## src/rtl/ram_cpu_share_arb.sv

```systemverilog
// Arbitrates a single dual-port RAM between a streaming engine and a slow CPU port.
// The engine has priority, and a starvation counter eventually forces the CPU in.
module ram_cpu_share_arb #(
    parameter int ADDRBIT = 5,
    parameter int WIDTH   = 32,
    parameter int RDLAT   = 2,
    parameter int STARVE  = 15
) (
    input  logic               clk,
    input  logic               rst,
    input  logic               active,
    input  logic               eng_re,
    input  logic               eng_we,
    input  logic [ADDRBIT-1:0] eng_ra,
    input  logic [ADDRBIT-1:0] eng_wa,
    input  logic [WIDTH-1:0]   eng_wrd,
    output logic [WIDTH-1:0]   eng_rdd,
    output logic               eng_rvld,
    output logic               eng_stall,
    input  logic               upen,
    input  logic               upws,
    input  logic               uprs,
    input  logic [ADDRBIT-1:0] upa,
    input  logic [WIDTH-1:0]   updi,
    output logic [WIDTH-1:0]   updo,
    output logic               uprdy,
    output logic               memwe,
    output logic               memre,
    output logic [ADDRBIT-1:0] memwa,
    output logic [ADDRBIT-1:0] memra,
    output logic [WIDTH-1:0]   memwrd,
    input  logic [WIDTH-1:0]   memrdd
);

    localparam logic [1:0] IDLE    = 2'd0;
    localparam logic [1:0] PEND    = 2'd1;
    localparam logic [1:0] WAIT_RD = 2'd2;
    localparam logic [1:0] DONE    = 2'd3;
    localparam logic [7:0] STARVE_MAX = 8'(STARVE);

    logic               live;
    logic               engw;
    logic               engr;
    logic [1:0]         state_q, state_d;
    logic [7:0]         starve_q, starve_d;
    logic               cpuWr_q, cpuWr_d;
    logic [ADDRBIT-1:0] cpuA_q, cpuA_d;
    logic [WIDTH-1:0]   cpuD_q, cpuD_d;
    logic [WIDTH-1:0]   updo_q, updo_d;

    logic               pend;
    logic               portBusy;
    logic               forced;
    logic               grant;
    logic               cpuWrGo;
    logic               cpuRdGo;
    logic               engWrGo;
    logic               engRdGo;
    logic               rdIssue;
    logic [ADDRBIT-1:0] rdAddr;

    // Read pipeline: one slot per cycle of latency, each carrying its own forwarding capture.
    logic [RDLAT-1:0]   pValid_q, pValid_d;
    logic [RDLAT-1:0]   pCpu_q, pCpu_d;
    logic [RDLAT-1:0]   pFwd_q, pFwd_d;
    logic [ADDRBIT-1:0] pAddr_q [RDLAT];
    logic [ADDRBIT-1:0] pAddr_d [RDLAT];
    logic [WIDTH-1:0]   pData_q [RDLAT];
    logic [WIDTH-1:0]   pData_d [RDLAT];

    logic               retValid;
    logic               retCpu;
    logic [WIDTH-1:0]   retData;

    assign live = ~rst;
    assign engw = eng_we & active & live;
    assign engr = eng_re & active & live;

    assign pend     = live & upen & (state_q == PEND);
    assign portBusy = cpuWr_q ? engw : engr;
    assign forced   = (starve_q == STARVE_MAX);
    assign grant    = pend & (~portBusy | forced);
    assign cpuWrGo  = grant & cpuWr_q;
    assign cpuRdGo  = grant & ~cpuWr_q;
    assign engWrGo  = engw & ~cpuWrGo;
    assign engRdGo  = engr & ~cpuRdGo;

    assign eng_stall = grant & portBusy;

    assign memwe  = engWrGo | cpuWrGo;
    assign memwa  = cpuWrGo ? cpuA_q : eng_wa;
    assign memwrd = cpuWrGo ? cpuD_q : eng_wrd;

    assign rdIssue = engRdGo | cpuRdGo;
    assign rdAddr  = cpuRdGo ? cpuA_q : eng_ra;
    assign memra   = rdAddr;
    // A same-address write this cycle makes the RAM read pointless; forwarding supplies the data.
    assign memre   = rdIssue & ~(memwe & (memwa == rdAddr));

    assign retValid = pValid_q[RDLAT-1] & live;
    assign retCpu   = pCpu_q[RDLAT-1];
    assign retData  = (memwe && (memwa == pAddr_q[RDLAT-1])) ? memwrd :
                      pFwd_q[RDLAT-1] ? pData_q[RDLAT-1] : memrdd;

    assign eng_rdd  = retValid ? retData : '0;
    assign eng_rvld = retValid & ~retCpu;
    assign uprdy    = live & upen & (state_q == DONE);
    assign updo     = (live & upen) ? updo_q : '0;

    always_comb begin
        pValid_d   = '0;
        pCpu_d     = '0;
        pFwd_d     = '0;
        pValid_d[0] = rdIssue;
        pCpu_d[0]   = cpuRdGo;
        pAddr_d[0]  = rdAddr;
        pData_d[0]  = '0;
        for (int k = 1; k < RDLAT; k++) begin
            pValid_d[k] = pValid_q[k-1];
            pCpu_d[k]   = pCpu_q[k-1];
            pFwd_d[k]   = pFwd_q[k-1];
            pAddr_d[k]  = pAddr_q[k-1];
            pData_d[k]  = pData_q[k-1];
        end
        // Youngest same-address write wins; an abandoned CPU read is dropped so it cannot return later.
        for (int k = 0; k < RDLAT; k++) begin
            if (memwe && (memwa == pAddr_d[k])) begin
                pFwd_d[k]  = 1'b1;
                pData_d[k] = memwrd;
            end
            if (!upen && pCpu_d[k]) begin
                pValid_d[k] = 1'b0;
                pCpu_d[k]   = 1'b0;
            end
        end
    end

    always_comb begin
        state_d  = state_q;
        starve_d = '0;
        cpuWr_d  = cpuWr_q;
        cpuA_d   = cpuA_q;
        cpuD_d   = cpuD_q;
        updo_d   = updo_q;
        case (state_q)
            IDLE: begin
                if (upen && (upws || uprs)) begin
                    cpuWr_d = upws;
                    cpuA_d  = upa;
                    cpuD_d  = updi;
                    state_d = PEND;
                end
            end
            PEND: begin
                if (!upen) begin
                    state_d = IDLE;
                end else if (grant) begin
                    state_d = cpuWr_q ? DONE : WAIT_RD;
                end else begin
                    starve_d = forced ? starve_q : starve_q + 8'd1;
                end
            end
            WAIT_RD: begin
                if (!upen) begin
                    state_d = IDLE;
                end else if (retValid && retCpu) begin
                    updo_d  = retData;
                    state_d = DONE;
                end
            end
            default: state_d = IDLE;
        endcase
    end

    always_ff @(posedge clk) begin
        if (rst) begin
            state_q  <= IDLE;
            starve_q <= '0;
            cpuWr_q  <= 1'b0;
            cpuA_q   <= '0;
            cpuD_q   <= '0;
            updo_q   <= '0;
            pValid_q <= '0;
            pCpu_q   <= '0;
            pFwd_q   <= '0;
            for (int k = 0; k < RDLAT; k++) begin
                pAddr_q[k] <= '0;
                pData_q[k] <= '0;
            end
        end else begin
            state_q  <= state_d;
            starve_q <= starve_d;
            cpuWr_q  <= cpuWr_d;
            cpuA_q   <= cpuA_d;
            cpuD_q   <= cpuD_d;
            updo_q   <= updo_d;
            pValid_q <= pValid_d;
            pCpu_q   <= pCpu_d;
            pFwd_q   <= pFwd_d;
            for (int k = 0; k < RDLAT; k++) begin
                pAddr_q[k] <= pAddr_d[k];
                pData_q[k] <= pData_d[k];
            end
        end
    end

endmodule

```

## config.mk

```make
export PLATFORM = asap7
export DESIGN_NAME = ram_cpu_share_arb
export DESIGN_NICKNAME = d
export VERILOG_FILES = /design/src/rtl/ram_cpu_share_arb.sv
export SDC_FILE = /design/constraint.sdc
export NUM_CORES = 1
export LEC_CHECK = 0
export ABC_AREA = 1
export BUFFER_PORTS_ARGS = -buffer_cell BUFx2_ASAP7_75t_R
export CAP_MARGIN = 20
export CORE_ASPECT_RATIO = 0.9
export CORE_MARGIN = 1
export CORE_UTILIZATION = 51
export CORNER = BC
export DETAILED_ROUTE_END_ITERATION = 16
export GPL_ROUTABILITY_DRIVEN = 0
export PLACE_DENSITY_LB_ADDON = 0.2
export SLEW_MARGIN = 20
export SYNTH_ARGS = -nofsm -noshare
export SYNTH_HDL_FRONTEND = slang
export SYNTH_SLANG_ARGS = --single-unit
export TNS_END_PERCENT = 10
```

## constraint.sdc

```tcl
# times in ps, capacitances in fF
create_clock -name clk -period 300 [get_ports clk]
set_input_delay 15 -clock clk [delete_from_list [all_inputs] [get_ports clk]]
set_output_delay 15 -clock clk [all_outputs]
set_load 1 [all_outputs]
```

# Yosys cells after proc, flatten, opt, wreduce, memory -nomap -nowiden
# Memory sizes are Yosys's and may differ from the RTL's.
# Index checks and enable logic that the tools add are counted.
[totals]
reg_bits = 86
ram_bits = 74
inputBits = 119
out_inout_bits = 111
word_cells = 99
memories = 2
[memory_table]
columns = ["memory", "words", "word_bits", "read_ports", "rd_ports_with_merged_regs", "wr", "line_no", "rtl"]
rows = [
  ["pData_q", 2, 32, 2, 0, 2, "68", "logic [WIDTH-1:0] pData_q [RDLAT];"],
  ["pAddr_q", 2, 5, 2, 0, 2, "66", "logic [ADDRBIT-1:0] pAddr_q [RDLAT];"],
]
[op_classes]
n_addsub = 1
n_eq_ne = 10
mux = 26
bitwise = 33
reduce_logical = 16
[ops]
columns = ["op", "count"]
rows = [
  ["$mux W32", 9],
  ["$mux W5", 4],
  ["$and A1 B1 Y1", 17],
  ["$eq A5 B5 Y1", 3],
  ["$mux W2", 5],
  ["$not A1 Y1", 9],
  ["$add A8 B1 Y8 const B", 1],
  ["$eq A8 B4 Y1 const B", 1],
  ["$logic_and A1 B1 Y1", 7],
  ["$mux W1", 7],
  ["$or A1 B1 Y1", 7],
  ["$ne A3 B3 Y1 const B", 2],
  ["$pmux W2 S3", 1],
  ["$reduce_and A3 Y1", 2],
  ["$eq A2 B2 Y1 const B", 2],
  ["$reduce_or A2 Y1", 2],
  ["$reduce_or A4 Y1", 1],
  ["$eq A2 B1 Y1 const B", 1],
  ["$logic_not A2 Y1", 1],
  ["$ne A2 B2 Y1 const B", 1],
  ["$reduce_and A2 Y1", 1],
  ["$logic_not A1 Y1", 1],
  ["$logic_or A1 B1 Y1", 1],
]

# Depth between registers and ports, before layout
[depth]
depth_word = 13
depth_mapped = 16

# Worst setup path after synthesis
# OpenSTA, ideal clock, no wires.
[synth_path]
kind = "register to register"
startpoint = "reg starve_q[0]"
endpoint = "mem pData_q[0][10]"
setup_ps = 15.2
t_arrival_ps = 307.8
path_slack_ps = -23.0
stages_incl_launch_ff = 14
path_buffers = 3
cell_sequence = "DFFHQNx1 -> NOR2x2 -> NAND2x1 -> NOR2x1 -> OAI21x1 -> NOR2x1 -> BUFx6f -> NAND2x1 -> OA21x2 -> XOR2x2 -> OR3x1 -> BUFx3 -> BUFx12f -> NOR3x1"
[synth_lines]
columns = ["item", "line_no", "rtl"]
rows = [
  ["start, declared", "45", "logic [7:0] starve_q, starve_d;"],
  ["start signal, assigned", "192", "starve_q <= starve_d;"],
  ["end, declared", "68", ""],
]

# Final worst setup path
[layout_path]
startpoint = "reg state_q[0]"
endpoint = "out eng_rdd[7]"
[layout_via]
elab_chain_len = 10
word_cells_on_any_way = 13
classes_between = "2 x eq/ne; 4 x mux; 6 x bitwise; 1 x reduce/logical"
[layout_lines]
columns = ["item", "line_no", "rtl"]
rows = [
  ["start, declared", "44", "logic [1:0] state_q, state_d;"],
  ["start signal, assigned", "191", "state_q <= state_d;"],
  ["$eq A2 B1 Y1 *", "79", "assign pend = live & upen & (state_q == PEND);"],
  ["$and A1 B1 Y1 *", "79", ""],
  ["$and A1 B1 Y1 *", "82", "assign grant = pend & (~portBusy | forced);"],
  ["$and A1 B1 Y1 *", "83", "assign cpuWrGo = grant & cpuWr_q;"],
  ["parallel branches: the longest is 4 deep, another holds $mux W5", "--", ""],
  ["$mux W32 *", "102", "assign retData = (memwe && (memwa == pAddr_q[RDLAT-1])) ? memwrd :"],
  ["$mux W32 *", "105", "assign eng_rdd = retValid ? retData : '0;"],
  ["end, declared", "17", "output logic [WIDTH-1:0] eng_rdd,"],
]
# Mark *: on every way between the ends.

==> results by group <==
Die
  – Initial Util: 0.521
  – Row cnt: 57
  – CORE AREA: 268 µm²
  – Die Ht: 17.7 µm
  – Top Ports: 230
  – Die W: 19.4 µm
  – Die Area: 344 µm²

Clock network
  – Root buf cell: BUFx4
  – CTS tree: done
  – CTS max path bufs: 2
  – Clock transition at the registers of the reported paths: 14 ps
  – # H-tree levels: 4
  – Clock buffers created by TritonCTS: 17
  – Clock latency on the worst-skew pair: 64 ps
  – Clk sinks: 160

Timing
  – Slew Viols, Final: 0
  – Final setup skew: 4.69 ps
  – Max_slew headroom: 0.442
  – Hold Vio Cnt, Final: 0
  – Worst slew pin tran: 179 ps
  – Fmax: 2700 MHz
  – Setup Viol. Count Final: 86
  – Min cycle time layout: 371 ps
  – Unrepaired setup endpoints after global routing: true
  – Tcrit/Tclk final: 1.24
  – PnR worst setup slack: -70.8 ps

Logic synthesis
  – Synthesized Nets: 1264
  – Gate Count Post-Synth: 1145
  – Yosys cell types: 29
  – Synth top area cells: DFFHQNx1 33%, OA21x2 11%, NAND2x1 7.8%
  – Top_reg_cell synth: DFFHQNx1
  – Most instantiated cells after synthesis: 179 x INVx1, 160 x DFFHQNx1, 147 x OA21x2
  – Synth area leader: DFFHQNx1
  – Register area share after synthesis: 0.335
  – Post-Syn Area: 139 µm²
  – Synth top area share: 0.335
  – Syn. warnings: 1
  – FF+latch count, synth: 160
  – Asr flop ratio synth: 0
  – Mean Syn Cell Area: 0.122 µm²
  – Top-count cell post-synth: INVx1

Detailed routing
  – Vias per cell: 6.48
  – Average wire per standard cell: 1.95 µm
  – Antenna viol nets, final: 0
  – First-pass iteration count of the detailed router: 4
  – Final wirelength: 3470 µm
  – # DRC: 0
  – Iteration-0 DRC Markers: 123
  – Total number of vias: 11500

Global route
  – Congestion Overflow GR: 0
  – GR peak layer: M2
  – Vias in the first global route: 11000
  – M3 usage: 0.254
  – Largest net degree at the start of global routing: 55
  – Gr usage total: 0.121
  – GR Util M2: 0.270
  – First-pass GRT wire length: 5420 µm
  – M4 Use GR: 0.0349

Power and ir drop
  – Total power: 2.28 mW
  – Flop pwr share: 0.373
  – Power density over the cells: 12000 nW/µm²
  – Worst IR Drop VDD: 5.24 mV
  – Clock share of power: 0.412
  – Net switching fraction of the power: 0.272
  – Gate power share: 0.214
  – Int Power: 1.66 mW
  – Sw power: 0.619 mW
  – Pleak: 123 nW

Min path
  – Worst hold path cell count: 5
  – Worst hold path class: in2reg

Placed design
  – HPWL after DPL: 2270 µm
  – Placed cell count: 1495
  – Dpl cell area: 161 µm²
  – IO buf count: 229

Worst setup path
  – WP data required: 285 ps
  – Setup crit end kind: output port
  – Worst Setup Path Type: reg2out
  – Crit path DAT: 356 ps
  – Worst-path fanout max: 12
  – Register-to-Register Path Depth: 16
  – Worst setup SP type: register

Layout
  – Fillers: 1342
  – Post-Layout Cell Count: 1776
  – Post-route cell area: 190 µm²
  – Net count reported at finish: 1768
  – Area Overhead vs Synth: 36.6%
  – Share of cells above drive strength 1: 0.530
  – Diode count: 0
  – Final Util: 0.712

Status
  – Outcome: finished, violations left
  – Failing checks: negative setup slack

Run
  – Max cap viols: 0
state kept, by name, summed over array words and instances (netlist names):
| name | count |
|---|---|
| cpuA_q | 5 |
| cpuD_q | 32 |
| cpuWr_q | 1 |
| pAddr_q | 10 |
| pCpu_q | 2 |
| pData_q | 64 |
| pFwd_q | 2 |
| pValid_q | 2 |
| starve_q | 8 |
| state_q | 2 |
| updo_q | 32 |
path summary, 6_finish.rpt:
path	from	end	slack [ps]
min reg2reg	pFwd_q[0]$_SDFF_PP0_	pFwd_q[1]$_SDFF_PP0_	36
max reg2reg	state_q[0]$_SDFFE_PP0P_	updo_q[7]$_SDFFE_PP0P_	-4
max	state_q[0]$_SDFFE_PP0P_	eng_rdd[7]	-71
min	updi[15]	cpuD_q[15]$_SDFFE_PP0P_	2
power groups by stage:
stage | registers [mW] | logic (mW) | clock network (mW)
2_1_floorplan | 0.874 | 0.294 | 0
6_report | 0.850 | 0.488 | 0.939
3_5_place_dp | 0.875 | 0.388 | 0
4_1_cts | 0.850 | 0.472 | 0.942
5_1_grt | 0.850 | 0.507 | 0.968
3_3_place_gp | 0.875 | 0.387 | 0
repair_timing:
| action | CTS | global route |
|---|---|---|
| hold buffers | 212 | 7 |
| gates resized for setup | 57 | 33 |
| endpoints found under the setup margin | 107 | 160 |
| gates cloned | 6 | 2 |
| endpoints found under the hold margin | 110 | 7 |
| setup buffers | 14 | 10 |
| pin swaps | 27 | 47 |
stage by stage:
| stage | worst slack (ps) | TNS, ps | hold slack [ps] |
|---|---|---|---|
| CTS | -64.2 | -2646 | 0.0684 |
| detailed placement | -4.54 | -83.7 | 32.1 |
| floorplan | -9.17 | -902 | 20.6 |
| global placement | -1.66 | -8.64 | 32.1 |
| finish | -70.8 | -2901 | 2.44 |
| global route | -82.4 | -4480 | 0.0707 |
layout make-up:
class	count	area, µm²	area share
Timing Repair Buffer	571	46.6	0.245
Inverter	182	8.30	0.0436
Clock inverter	7	1.02	0.00536
Sequential cell	160	46.7	0.245
Multi-Input combinational cell	717	78.7	0.413
Clock buffer	25	5.86	0.0308
Tap cell	114	3.32	0.0175
cells in the final DEF (no fill, tap or decap), types with 2 or more instances in the layout:
master | netlist | layout
BUFx2 | 53 | 438
INVx1 | 179 | 161
DFFHQNx1 | 160 | 157
OA21x2 | 147 | 147
NAND2x1 | 124 | 111
BUFx3 | 10 | 102
NOR2x1 | 89 | 84
OAI21x1 | 83 | 83
AOI21x1 | 48 | 48
AND3x1 | 40 | 39
AND2x2 | 39 | 38
AO21x1 | 35 | 35
NOR3x1 | 37 | 35
NAND3x1 | 33 | 25
BUFx6f | 12 | 23
NOR2x2 | 15 | 20
INVx2 | 1 | 19
NAND2x2 | 5 | 18
BUFx10 | 0 | 17
XOR2x2 | 10 | 10
NAND3x2 | 0 | 8
BUFx24 | 0 | 6
OA211x2 | 4 | 4
BUFx12f | 6 | 4
INVx3 | 2 | 3
BUFx4f | 5 | 3
INVx6 | 0 | 3
DFFHQNx2 | 0 | 3
NOR3x2 | 0 | 2
XNOR2x2 | 2 | 2
OR3x2 | 0 | 2
BUFx16f | 0 | 2
worst max-delay path, cell delays in order, from the launching register on:
cell and delay [ps]:
DFFHQNx1 39, INVx1 13, AND3x4 24, NAND2x2 8
BUFx3 14, AOI21x1 17, BUFx3 22, AOI21x1 11
OAI21x1 12, NAND2x1 9, NAND2x1 15, NOR2x2 22
BUFx12f 21, NAND3x1 15, NAND2x1 12, NOR2x1 9
BUFx2 16
layer usage:
metal  up-vias  routed length (µm)  share of wire
M1        4617                   -              -
M3         638                1740           0.50
M4         139                 308          0.089
M7           -                   0              0
M6           0                   0              0
M5           0                 111          0.032
M2        6123                1300           0.38
logic make-up after synthesis:
group,synth area share
AND/OR/NAND/NOR,0.287
AO/OA/AOI/OAI,0.245
buffers and inverters,0.120
flip-flops,0.335
XOR/XNOR,0.0138
No activity file was read; power rests on OpenSTA's default activity.
